### src/rtl/count_checker_sat_counter.sv
// Saturating up-counter with synchronous clear.
// Holds at all-ones once reached.
module sat_counter #(
  parameter int W = 8
) (
  input  logic         clk,
  input  logic         rst,
  input  logic         clr,
  input  logic         inc,
  output logic [W-1:0] count
);

  always_ff @(posedge clk or negedge rst) begin
    if (!rst) begin
      count <= '0;
    end else if (clr) begin
      count <= '0;
    end else if (inc && (count != {W{1'b1}})) begin
      count <= count + W'(1);
    end
  end

endmodule

### config.mk
export PLATFORM = ihp-sg13g2
export DESIGN_NAME = sat_counter
export DESIGN_NICKNAME = d
export VERILOG_FILES = /design/src/rtl/count_checker_sat_counter.sv
export SDC_FILE = /design/constraint.sdc
export NUM_CORES = 1
export LEC_CHECK = 0
export BUFFER_PORTS_ARGS = -buffer_cell sg13g2_buf_2
export CAP_MARGIN = 20
export CELL_PAD_IN_SITES_DETAIL_PLACEMENT = 0
export CELL_PAD_IN_SITES_GLOBAL_PLACEMENT = 1
export CORE_AREA = 20 20 83 86
export DETAILED_ROUTE_END_ITERATION = 10
export DIE_AREA = 0 0 103 106
export GPL_TIMING_DRIVEN = 0
export HOLD_SLACK_MARGIN = 0.15
export PLACE_DENSITY = 0.52
export SYNTH_ARGS = -nofsm -noshare
export SYNTH_HDL_FRONTEND = slang
export SYNTH_SLANG_ARGS = --single-unit
### constraint.sdc
create_clock -name clk -period 1.8 [get_ports clk]
set_clock_uncertainty 0.15 [all_clocks]
set_input_delay 0.18 -clock clk [delete_from_list [all_inputs] [get_ports clk]]
set_output_delay 0.18 -clock clk [all_outputs]
set_load 0.05 [all_outputs]
### ihp-sg13g2_excerpts/config.mk
# Some lines of ihp-sg13g2/config.mk
# The design's config.mk overrides what is set with ?=.
export DONT_USE_CELLS += \
sg13g2_lgcp_1 \
sg13g2_sighold \
sg13g2_slgcp_1 \
sg13g2_dfrbp_2
export IO_PLACER_V ?= Metal2
export IO_PLACER_H ?= Metal3
export CORE_MARGIN ?= 17.5
export PLACE_DENSITY ?= 0.65
export MIN_ROUTING_LAYER    ?= Metal2
export MAX_ROUTING_LAYER    ?= Metal5
### ihp-sg13g2_excerpts/tech.lef
# Some lines of ihp-sg13g2/lef/sg13g2_tech.lef
LAYER Metal1
  TYPE ROUTING ;
  DIRECTION HORIZONTAL ;
  PITCH 0.42 ;
  WIDTH 0.16 ;
END Metal1
LAYER Metal2
  TYPE ROUTING ;
  DIRECTION VERTICAL ;
  PITCH 0.48 ;
  WIDTH 0.20 ;
END Metal2
LAYER Metal3
  TYPE ROUTING ;
  DIRECTION HORIZONTAL ;
  PITCH 0.42 ;
  WIDTH 0.20 ;
END Metal3
LAYER Metal4
  TYPE ROUTING ;
  DIRECTION VERTICAL ;
  PITCH 0.48 ;
  WIDTH 0.20 ;
END Metal4
LAYER Metal5
  TYPE ROUTING ;
  DIRECTION HORIZONTAL ;
  PITCH 0.42 ;
  WIDTH 0.20 ;
END Metal5
# Some lines of ihp-sg13g2/lef/sg13g2_stdcell.lef
SITE CoreSite
  CLASS CORE ;
  SIZE 0.48 BY 3.78 ;
END CoreSite
### ihp-sg13g2_excerpts/setRC.tcl
# Some lines of ihp-sg13g2/setRC.tcl
# Resistance in kohm and capacitance in pF, per um of wire. Final timing uses extracted values instead.
set_layer_rc -layer Metal2 -resistance 2.53519E-03 -capacitance 1.69121E-04
set_layer_rc -layer Metal3 -resistance 1.54329E-03 -capacitance 1.82832E-04
set_layer_rc -layer Metal4 -resistance 6.31424E-04 -capacitance 1.66454E-04
set_layer_rc -layer Metal5 -resistance 6.84051E-04 -capacitance 8.57431E-05
set_wire_rc -signal -resistance 2.07259E-03 -capacitance 1.73072E-04
set_wire_rc -clock -resistance 2.48603E-03 -capacitance 1.44812E-04
### ihp-sg13g2_excerpts/cells.lib
/* Excerpt of the cell library that the flow read, with its values unchanged. Cells: for some kinds
   of gate, the type with the most instances after synthesis of run 1. Some cells of the worst setup
   path after layout of run 1 are included. Some of that path's arcs have their delay table, with
   only the index points near the path's slews and loads. Where several tables fit an arc's edges,
   the slowest sets its delay; tables that set no delay on this path are left out. Other cells,
   attributes and tables are omitted. */
/* ihp-sg13g2/lib/sg13g2_stdcell_typ_1p20V_25C.lib */
library (sg13g2_stdcell_typ_1p20V_25C) {
  delay_model : table_lookup;
  capacitive_load_unit (1,pf);
  leakage_power_unit : "1pW";
  time_unit : "1ns";
  voltage_unit : "1V";
  nom_temperature : 25;
  nom_voltage : 1.2;
  operating_conditions (sg13g2_stdcell_typ_1p20V_25C) {
    process : 1;
    temperature : 25;
    voltage : 1.2;
  }
  lu_table_template (TIMING_DELAY_7x7ds1) {
    variable_1 : input_net_transition;
    variable_2 : total_output_net_capacitance;
  }
  cell (sg13g2_a21oi_1) {
    area : 9.072;
    cell_leakage_power : 114.477;
    pin (Y) {
      direction : "output";
      function : "!((A1*A2)+B1)";
    }
    pin (A1) {
      direction : "input";
      capacitance : 0.00301392;
    }
    pin (A2) {
      direction : "input";
      capacitance : 0.00304949;
    }
    pin (B1) {
      direction : "input";
      capacitance : 0.00287829;
    }
  }
  cell (sg13g2_a21oi_2) {
    area : 14.5152;
    pin (Y) {
      direction : "output";
      function : "!((A1*A2)+B1)";
      timing () {
        related_pin : "B1";
        timing_sense : negative_unate;
        timing_type : combinational;
        when : "(A1 * !A2)";
        cell_rise (TIMING_DELAY_7x7ds1) {
          index_1 ("0.174, 0.3294, 0.6408");
          index_2 ("0.001, 0.0468");
          values ( \
            "0.0811689, 0.246335", \
            "0.101726, 0.305888", \
            "0.129708, 0.396979" \
          );
        }
      }
    }
    pin (A1) {
      direction : "input";
      capacitance : 0.00581304;
    }
    pin (A2) {
      direction : "input";
      capacitance : 0.00608028;
    }
    pin (B1) {
      direction : "input";
      capacitance : 0.00564011;
    }
  }
  cell (sg13g2_buf_2) {
    area : 9.072;
    pin (X) {
      direction : "output";
      function : "A";
      timing () {
        related_pin : "A";
        timing_sense : positive_unate;
        timing_type : combinational;
        cell_rise (TIMING_DELAY_7x7ds1) {
          index_1 ("0.0186, 0.0966");
          index_2 ("0.001, 0.0468, 0.078");
          values ( \
            "0.0560683, 0.126202, 0.169967", \
            "0.0935084, 0.164723, 0.20844" \
          );
        }
      }
    }
    pin (A) {
      direction : "input";
      capacitance : 0.00261926;
    }
  }
  cell (sg13g2_dfrbpq_1) {
    area : 48.9888;
    cell_leakage_power : 510.516;
    pin (Q) {
      direction : "output";
      function : "IQ";
    }
    pin (CLK) {
      direction : "input";
      capacitance : 0.00276968;
    }
    pin (D) {
      direction : "input";
      capacitance : 0.00141962;
    }
    pin (RESET_B) {
      direction : "input";
      capacitance : 0.00508666;
    }
    ff (IQ,IQN) {
      clear : "RESET_B'";
      clocked_on : "CLK";
      next_state : "D";
    }
  }
  cell (sg13g2_dlygate4sd3_1) {
    area : 16.3296;
    pin (X) {
      direction : "output";
      function : "A";
      timing () {
        related_pin : "A";
        timing_sense : positive_unate;
        timing_type : combinational;
        cell_rise (TIMING_DELAY_7x7ds1) {
          index_1 ("0.0186, 0.0966, 0.174");
          index_2 ("0.001, 0.0234");
          values ( \
            "0.345051, 0.422955", \
            "0.385669, 0.463611", \
            "0.415674, 0.493533" \
          );
        }
      }
    }
    pin (A) {
      direction : "input";
      capacitance : 0.00150175;
    }
  }
  cell (sg13g2_mux2_1) {
    area : 18.144;
    cell_leakage_power : 246.339;
    pin (X) {
      direction : "output";
      function : "(!S*A0)+(S*A1)";
      timing () {
        related_pin : "S";
        timing_sense : negative_unate;
        timing_type : combinational;
        when : "(A0 * !A1)";
        cell_rise (TIMING_DELAY_7x7ds1) {
          index_1 ("0.0186, 0.0966");
          index_2 ("0.001, 0.0234, 0.039");
          values ( \
            "0.115562, 0.184804, 0.228487", \
            "0.148863, 0.218209, 0.261906" \
          );
        }
      }
    }
    pin (A0) {
      direction : "input";
      capacitance : 0.00278055;
    }
    pin (A1) {
      direction : "input";
      capacitance : 0.00288461;
    }
    pin (S) {
      direction : "input";
      capacitance : 0.00505031;
    }
  }
  cell (sg13g2_nand2_1) {
    area : 7.2576;
    cell_leakage_power : 81.2456;
    pin (Y) {
      direction : "output";
      function : "!(A*B)";
    }
    pin (A) {
      direction : "input";
      capacitance : 0.00288593;
    }
    pin (B) {
      direction : "input";
      capacitance : 0.00297812;
    }
  }
  cell (sg13g2_nand2_2) {
    area : 10.8864;
    pin (Y) {
      direction : "output";
      function : "!(A*B)";
      timing () {
        related_pin : "B";
        timing_sense : negative_unate;
        timing_type : combinational;
        cell_fall (TIMING_DELAY_7x7ds1) {
          index_1 ("0.0966, 0.174");
          index_2 ("0.001, 0.0468");
          values ( \
            "0.0573555, 0.170153", \
            "0.0707263, 0.201703" \
          );
        }
      }
    }
    pin (A) {
      direction : "input";
      capacitance : 0.00559162;
    }
    pin (B) {
      direction : "input";
      capacitance : 0.00571313;
    }
  }
  cell (sg13g2_nand4_1) {
    area : 10.8864;
    pin (Y) {
      direction : "output";
      function : "!(A*B*C*D)";
      timing () {
        related_pin : "D";
        timing_sense : negative_unate;
        timing_type : combinational;
        cell_fall (TIMING_DELAY_7x7ds1) {
          index_1 ("0.0186, 0.0966");
          index_2 ("0.001, 0.0234, 0.039");
          values ( \
            "0.0829563, 0.26089, 0.383439", \
            "0.108794, 0.289985, 0.412895" \
          );
        }
      }
    }
    pin (A) {
      direction : "input";
      capacitance : 0.00287103;
    }
    pin (B) {
      direction : "input";
      capacitance : 0.00301034;
    }
    pin (C) {
      direction : "input";
      capacitance : 0.00302907;
    }
    pin (D) {
      direction : "input";
      capacitance : 0.00299934;
    }
  }
  cell (sg13g2_nor2_1) {
    area : 7.2576;
    cell_leakage_power : 82.9235;
    pin (Y) {
      direction : "output";
      function : "!(A+B)";
    }
    pin (A) {
      direction : "input";
      capacitance : 0.00304068;
    }
    pin (B) {
      direction : "input";
      capacitance : 0.00291906;
    }
  }
}
Use of the excerpt's cells after synthesis of run 1
Instances and area
  dfrbpq_1: number 8, area 391.9 um^2
  nor2_1: number 8, area 58.1 um^2
  a21oi_1: number 4, area 36.3 um^2
  nand2_1: number 4, area 29.0 um^2
  mux2_1: number 2, area 36.3 um^2
  a21oi_2: number 1, area 14.5 um^2
  nand2_2: number 1, area 10.9 um^2
  nand4_1: number 1, area 10.9 um^2
  types not in the excerpt (9): number 14, area 132.5 um^2
  all cells: number 43, area 720.3 um^2

Slew, load and delay along the final worst setup path of run 1
Loads are pin plus wire capacitance. Wire resistance can move a delay away from a plain table lookup.
Launch
  path kind: input to register
  arrival at the input port: 0.1800 ns
Arcs
  dlygate4sd3_1: pins A to X, edge in and out rise to rise, input wire delay 0.0000 ns, slew at the input 0.0000 ns, fanout 1, load 0.0033 pF, cell delay 0.3435 ns, arrival at the output 0.5235 ns
  buf_2: pins A to X, edge in and out rise to rise, input wire delay 0.0000 ns, slew at the input 0.0357 ns, fanout 3, load 0.0132 pF, cell delay 0.0830 ns, arrival at the output 0.6066 ns
  nand4_1: pins D to Y, edge in and out rise to fall, input wire delay 0.0002 ns, slew at the input 0.0380 ns, fanout 4, load 0.0200 pF, cell delay 0.2410 ns, arrival at the output 0.8477 ns
  a21oi_2: pins B1 to Y, edge in and out fall to rise, input wire delay 0.0003 ns, slew at the input 0.2477 ns, fanout 3, load 0.0217 pF, cell delay 0.1738 ns, arrival at the output 1.0218 ns
  nand2_2: pins B to Y, edge in and out rise to fall, input wire delay 0.0004 ns, slew at the input 0.1428 ns, fanout 1, load 0.0057 pF, cell delay 0.0781 ns, arrival at the output 1.1003 ns
  mux2_1: pins S to X, edge in and out fall to rise, input wire delay 0.0000 ns, slew at the input 0.0483 ns, fanout 1, load 0.0017 pF, cell delay 0.1305 ns, arrival at the output 1.2308 ns
At the end point
  arrival time: 1.2308 ns
  required time: 1.6911 ns
  setup slack: 0.4603 ns

==> results of run 1 <==
[cell usage in the layout, fill, tap and decap left out, drive strengths merged]
cell type,n
dfrbpq,8
nor3,3
nand2,5
and2,2
mux2,2
and4,1
a21oi,5
xnor2,1
nand3,2
o21ai,1
inv,2
dlygate4sd3,3
buf,14
nor2,8
nand4,1
nor4,1
nor2b,1
[area by class of cell]
| class | count | area share [%] |
|---|---|---|
| Clock buffer | 3 | 3.04 |
| Inverter | 2 | 1.21 |
| Sequential cell | 8 | 43.7 |
| Timing Repair Buffer | 14 | 16.6 |
| Multi-Input combinational cell | 33 | 35.4 |
[logic make-up after synthesis]
logic type	Yosys count	synth area share, %
AO/OA/AOI/OAI	6	8.31
XOR/XNOR	1	2.02
buffers and inverters	2	1.51
flip-flops	8	54.4
multiplexers	2	5.04
AND/OR/NAND/NOR	24	28.7
[worst min-delay path, cell delays in order, from the launching register on]
cell      delay (ps)
dfrbpq_1         220
a21oi_1           60
nor2_1            30
[through the flow]
step                      setup slack (ps)  cell area, um2
after floorplan                        604             720
after global placement                 659             820
after detailed placement               652             820
after CTS                              459             896
after global routing                   402             896
final                                  460             896
[power by group]
part	switching (uW)	total, uW	internal, uW
Clock	39.4	72.6	33.0
Sequential	2.25	245	243
Combinational	13.4	22.0	8.61
Total	55.1	340	285
[per-layer routing]
layer | vias up | track usage [%]
Metal2 | 137 | 5.61
Metal3 | 4 | 2.76
Metal5 | - | 0
Metal4 | 0 | 0
Metal1 | 190 | -
[worst paths after layout]
path	start	end	slack, ps	depth (start not counted)
max	inc	count[4]	460	6
min	count[7]	count[7]	190	2
max reg2reg	count[2]	count[4]	680	4
min reg2reg	count[7]	count[7]	190	2
max in group asynchronous	rst	count[2]	980	2
min in group asynchronous	rst	count[6]	500	2
[what timing repair did]
item,in CTS,in global routing
hold buffers,3,0
hold endpoints to repair,15,0
resized for setup,0,0
==> flow_metrics.tcl, run 1 <==
set metrics [dict create \
    wl_metal4_um 14 \
    slowest_delay_ps 340 \
    fp.dieH_um 106 \
    crit_required_ps 1690 \
    crit_fanout 4 \
    fillers 284 \
    peakVddDrop_mv 5.65 \
    avgRoutedWirePerCell_um 23.6 \
    yosysWarningCount 1 \
    htreeDepth 1 \
    drt-initial-drc-count 12 \
    ys_ff_latch 8 \
    cts_max_path_buffers 2 \
    yosysTopAreaCellShare_pct 54.4 \
    place_hpwl_um 1100 \
    fp.dieW_um 103 \
    ioPinCount 12 \
    synth.avg_cell_area_um2 16.8 \
    yosysUniqueCellTypes 17 \
    cp.arrival_ps 1230 \
    first_global_vias 358 \
    wl_metal2_um 814 \
    synth_top_cell_by_area "dfrbpq_1" \
    ys.flop_type "dfrbpq_1" \
    rsz0062_at_grt "no" \
    cp-start-kind "input port" \
    ys_seq_area_share_pct 54.4 \
    clk_pin_slew_ps 50 \
    insertion_delay_ps 150 \
    power.density_mw_per_mm2 379 \
    grt_overflow 0 \
    hold_path.class "reg2reg" \
    worst_pin_slew_ps 248 \
    area_delta_synth_final_pct 24.4 \
    worstSetupPathType "in2reg" \
    track_usage_pct 1.98 \
    via_per_inst 5.52 \
    slowest_stage "dlygate4sd3_1" \
    cts_tree "done" \
    row_count 16 \
    finalHoldViolCount 0 \
    core_mm2 0.00377 \
    numCtsBuffers 3 \
    place.gp.congestion 0.473 \
    final_antenna_net_count 0 \
    finalSetupViolCount 0 \
    root_buffer "buf_2" \
    fin_tns_setup_ps 0 \
    fanout_violations 0 \
    antenna_found_initial 0 \
    top_regs "count: 8 flops" \
    routed.top_layer "Metal4" \
    synth.area.top_cells "dfrbpq_1 54%, nor2_1 8.1%, a21oi_1 5.0%" \
    largest_reg_flops 8 \
    grt_pass1_wl_um 2230 \
    final_util_pct 23.8 \
    vias 331 \
    hold-worst-slack_ps 188 \
    status "finished, final reports clean" \
    numPortBuffers 11 \
    endpoint_kind "register" \
    grt_max_degree 9 \
    slew_headroom_pct 90.1 \
    dp.cells 54 \
    drc 0 \
    n_tap_cell 0 \
    fin_crit_ps 1340 \
    synth_area_um2 720 \
    crit_chain "dlygate4sd3_1, buf_2, nand4_1, a21oi_2, nand2_2, mux2_1" \
    drv_cap 0 \
    crit_buf_inv 2 \
    drt-total-wl_um 1410 \
    post-cts-setup-buffers 0 \
    period_share_pct 74.4 \
    dieArea_mm2 0.0109 \
    total_power_uw 340 \
    regMostFlops "count" \
    cts_sinks 8 \
    max_freq_mhz 746 \
    drv_slew 0 \
    multi_input_area_um2 318 \
    synthTopCellsByCount "8 x dfrbpq_1, 8 x nor2_1, 4 x a21oi_1, 4 x nand2_1, 3 x nor3_1" \
    diodes 0 \
    p_leak_uw 0.179 \
    drive_above_1_share_pct 26.7 \
    fin_nets 66 \
    crit_family "buffers and inverters" \
    final_cells 60 \
    wl_metal3_um 585 \
    synth_fp_nets 47 \
    first_pass_iters 3 \
    initial_core_util_pct 19.1 \
    synthCells 43 \
    register_area_um2 392 \
]
Note: power is estimated with default switching activity, not from simulation.
==> inputs of run 2 (changes only) <==
Settings changed: PLACE_DENSITY 0.52 to 0.53.
Clock period 1.8 ns to 1.1 ns, I/O delays scaled along.
==> flow_metrics.tcl, run 2 (same netlist as run 1, synthesis figures left out) <==
set metrics [dict create \
    drv_cap 0 \
    n_tap_cell 0 \
    period_share_pct 91.0 \
    grt_overflow 0 \
    slew_headroom_pct 94.6 \
    max_freq_mhz 999 \
    crit_start "count[1]" \
    finalSetupViolCount 0 \
    fin_nets 68 \
    crit_required_ps 990 \
    hold-worst-slack_ps 168 \
    first_global_vias 354 \
    via_per_inst 5.49 \
    core_mm2 0.00377 \
    r2r_slack_ps 100 \
    fin_tns_setup_ps 0 \
    fanout_violations 0 \
    r2r_start "count[1]" \
    fp.dieH_um 106 \
    hold_path.class "reg2reg" \
    slowest_stage "dfrbpq_2" \
    antenna_found_initial 0 \
    power.density_mw_per_mm2 611 \
    drt-total-wl_um 1430 \
    avgRoutedWirePerCell_um 22.7 \
    initial_core_util_pct 19.1 \
    final_cell_mix "15 x buf_2, 8 x nor2_1, 7 x dfrbpq_2" \
    fillers 277 \
    top_regs "count: 8 flops" \
    register_area_um2 405 \
    rsz0062_at_grt "no" \
    cts_tree "done" \
    area_delta_synth_final_pct 29.5 \
    cp.arrival_ps 890 \
    final_cells 63 \
    cts_resized 0 \
    numPortBuffers 11 \
    place.gp.congestion 0.473 \
    grt_pass1_wl_um 2250 \
    drc 0 \
    cp_common_cell "nor2_1" \
    worstSetupPathType "reg2reg" \
    diodes 0 \
    worst_pin_slew_ps 134 \
    crit_end "count[7]" \
    htreeDepth 1 \
    drt-initial-drc-count 29 \
    hold_start "count[2]" \
    insertion_delay_ps 160 \
    largest_reg_flops 8 \
    layout_commonest_cell "buf_2" \
    peakVddDrop_mv 1.81 \
    cp-start-kind "register" \
    dp.cells 54 \
    place_area_um2 833 \
    crit_fanout 6 \
    r2r_end "count[7]" \
    final_util_pct 24.7 \
    p_leak_uw 0.178 \
    cts_max_path_buffers 2 \
    dieArea_mm2 0.0109 \
    final_antenna_net_count 0 \
    clk_pin_slew_ps 60 \
    fin_crit_ps 1000 \
    row_count 16 \
    status "finished, final reports clean" \
    multi_input_area_um2 318 \
    r2r_cells 6 \
    root_buffer "buf_2" \
    grt_max_degree 9 \
    vias 346 \
    ioPinCount 12 \
    finalHoldViolCount 0 \
    first_pass_iters 4 \
    track_usage_pct 1.96 \
    slowest_delay_ps 220 \
    regMostFlops "count" \
    drv_slew 0 \
    fin_area_um2 933 \
    fp.dieW_um 103 \
    endpoint_kind "register" \
    cts_sinks 8 \
    numCtsBuffers 3 \
    crit_chain "nand4_1, buf_2, buf_1, nor2_1, a21oi_1, nor2_1" \
    drive_above_1_share_pct 38.1 \
    place_hpwl_um 1090 \
]
run 2: per-layer routing:
metal | part of all wire, % | routed length (um) | global-route usage, % | up-vias
Metal1 | - | - | - | 193
Metal3 | 41 | 590 | 2.80 | 6
Metal4 | 1.3 | 19 | 0 | 0
Metal5 | 0 | 0 | 0 | -
Metal2 | 57 | 821 | 5.43 | 147
run 2: through the flow:
step	power, uW	setup slack [ps]
final	569	99.1
after global routing	592	1.80
after CTS	579	94.9
after detailed placement	441	6.71
after global placement	440	11.7
after floorplan	424	7.23
run 2: where the power goes:
part / total [uW] / internal, uW / switching [uW]
sequential: 404 / 400 / 4.00
combinational: 35.9 / 14.2 / 21.8
clock: 129 / 64.1 / 65.0
run 2: cell type report:
| class | count | area share (%) |
|---|---|---|
| Multi-Input combinational cell | 33 | 34.0 |
| Timing Repair Buffer | 16 | 17.7 |
| Clock buffer | 4 | 3.70 |
| Sequential cell | 8 | 43.4 |
| Inverter | 2 | 1.17 |
run 2: worst min-delay path by stage:
stage | to | slack (ps) | cells after the start
2_1_floorplan | count[3] | 20 | 1
3_3_place_gp | count[7] | 160 | 2
3_5_place_dp | count[2] | 160 | 2
4_1_cts | count[2] | 170 | 2
5_1_grt | count[2] | 180 | 2
6_report | count[2] | 170 | 2
run 2: worst max-delay path: cells and delay by family (launching register included):
| kind | cells | cell delay (ps) |
|---|---|---|
| AO/OA/AOI/OAI | 1 | 90 |
| buffers and inverters | 2 | 190 |
| flip-flops | 1 | 220 |
| AND/OR/NAND/NOR | 3 | 250 |
run 2: repair_timing:
| item | in CTS | in global routing |
|---|---|---|
| hold buffers | 3 | 0 |
| setup endpoints to repair | 1 | 0 |
| setup buffers | 2 | 0 |
| hold endpoints to repair | 16 | 0 |
==> inputs of run 3 (changes only) <==
Settings changed: CELL_PAD_IN_SITES_DETAIL_PLACEMENT 0 to default, CELL_PAD_IN_SITES_GLOBAL_PLACEMENT 1 to default, PLACE_DENSITY 0.53 to 0.46.
==> flow_metrics.tcl, run 3 (same netlist as run 1, synthesis figures left out) <==
set metrics [dict create \
    status "finished, final reports clean" \
    drt-total-wl_um 1390 \
    p_int_uw 478 \
    drv_cap 0 \
    pwr-share-clk_pct 23.1 \
    grt_max_degree 9 \
    first_pass_iters 2 \
    top_regs "count: 8 flops" \
    period_share_pct 93.9 \
    final_cell_mix "14 x buf_2, 8 x nor2_1, 7 x dfrbpq_2" \
    worstSetupPathType "reg2reg" \
    worst_pin_slew_ps 135 \
    final_util_pct 24.7 \
    core_mm2 0.00377 \
    grt_overflow 0 \
    peakVddDrop_mv 3.72 \
    initial_core_util_pct 19.1 \
    htreeDepth 1 \
    clk_pin_slew_ps 60 \
    drc 0 \
    cp.arrival_ps 920 \
    fin_tns_setup_ps 0 \
    place_hpwl_um 1040 \
    drv_slew 0 \
    p_leak_uw 0.181 \
    crit_start "count[1]" \
    wl_metal4_um 4 \
    cts_tree "done" \
    regMostFlops "count" \
    antenna_found_initial 0 \
    drt-initial-drc-count 9 \
    insertion_delay_ps 160 \
    r2r_end "count[4]" \
    r2r_cells 5 \
    hold_start "count[7]" \
    cp-start-kind "register" \
    final_antenna_net_count 0 \
    first_global_vias 408 \
    hold_path.class "reg2reg" \
    largest_reg_flops 8 \
    dieArea_mm2 0.0109 \
    rsz0062_at_grt "no" \
    drive_above_1_share_pct 38.7 \
    numCtsBuffers 3 \
    fillers 264 \
    power.density_mw_per_mm2 616 \
    seqPwrFrac_pct 70.5 \
    fp.dieW_um 103 \
    fin_crit_ps 1030 \
    whs_path_depth 2 \
    min_to "count[7]" \
    crit_fanout 6 \
    place.gp.congestion 0.511 \
    wl_metal2_um 530 \
    wl_metal3_um 852 \
    diodes 0 \
    root_buffer "buf_2" \
    vias 346 \
    fin_nets 67 \
    p_comb_share_pct 6.3 \
    numPortBuffers 11 \
    finalSetupViolCount 0 \
    slew_headroom_pct 94.6 \
    r2r_slack_ps 70 \
    avgRoutedWirePerCell_um 22.4 \
    cts_sinks 8 \
    area_delta_synth_final_pct 29.2 \
    finalHoldViolCount 0 \
    swShare_pct 16.5 \
    power_switching_uw 94.4 \
    r2r_start "count[1]" \
    row_count 16 \
    layout_commonest_cell "buf_2" \
    endpoint_kind "register" \
    fanout_violations 0 \
    max_freq_mhz 968 \
    cts_max_path_buffers 2 \
    dp.cells 54 \
    n_tap_cell 0 \
    via_per_inst 5.58 \
    track_usage_pct 1.99 \
    final_cells 62 \
    crit_required_ps 990 \
    fp.dieH_um 106 \
    ioPinCount 12 \
    grt_pass1_wl_um 2250 \
]
[run 3: cell count changes in the layout (fill, tap and decap cells not counted)]
cell / change
buf_4: +1
buf_1: -1
buf_2: -1
[run 3: worst max path at each step]
stage               slack, ps  cells past startpoint  endpoint
floorplan                   7                      4  count[5]
global placement            2                      4  count[4]
detailed placement         40                      4  count[5]
CTS                        10                      4  count[4]
global route                5                      5  count[4]
finish                     70                      5  count[4]
[run 3: final cells by class]
class	instances	area (um2)	area share (%)
timing repair buffer	15	163	17.5
inverter	2	10.9	1.17
clock buffer	4	34.5	3.70
multi-input combinational	33	318	34.1
sequential	8	405	43.5
[run 3: layer usage]
metal	vias up	GRT usage, %	share of wire, %
Metal3	2	4.48	61
Metal5	-	0	0
Metal1	191	-	-
Metal4	0	0	0.29
Metal2	153	3.26	38
[run 3: power groups by stage]
| stage | sequential, uW | clock, uW | combinational [uW] |
|---|---|---|---|
| floorplan | 419 | 0 | 5.32 |
| finish | 404 | 133 | 36.3 |
| global route | 404 | 147 | 39.3 |
| global placement | 410 | 0 | 30.2 |
| detailed placement | 410 | 0 | 30.1 |
| CTS | 404 | 134 | 36.4 |
[run 3: stage by stage]
stage / total power, uW / hold slack [ps] / setup slack, ps / area, um2
global placement: 440 / 150 / 2.07 / 833
finish: 573 / 171 / 67.2 / 931
detailed placement: 440 / 153 / 40.6 / 833
floorplan: 424 / 15.8 / 7.23 / 733
global route: 591 / 193 / 5.08 / 931
CTS: 574 / 151 / 14.3 / 916
[run 3: timing repair]
item / 4_1_cts / 5_1_grt
setup endpoints to repair: 0 / 3
hold buffers: 3 / 0
gates resized for setup: 0 / 0
setup buffers: 0 / 1
hold endpoints to repair: 16 / 0
[run 3: critical path: stages, from the launching register on]
cell and delay [ps]:
dfrbpq_2 220, nand4_1 130, buf_4 110, a21oi_2 100
nand2_2 70, mux2_1 130
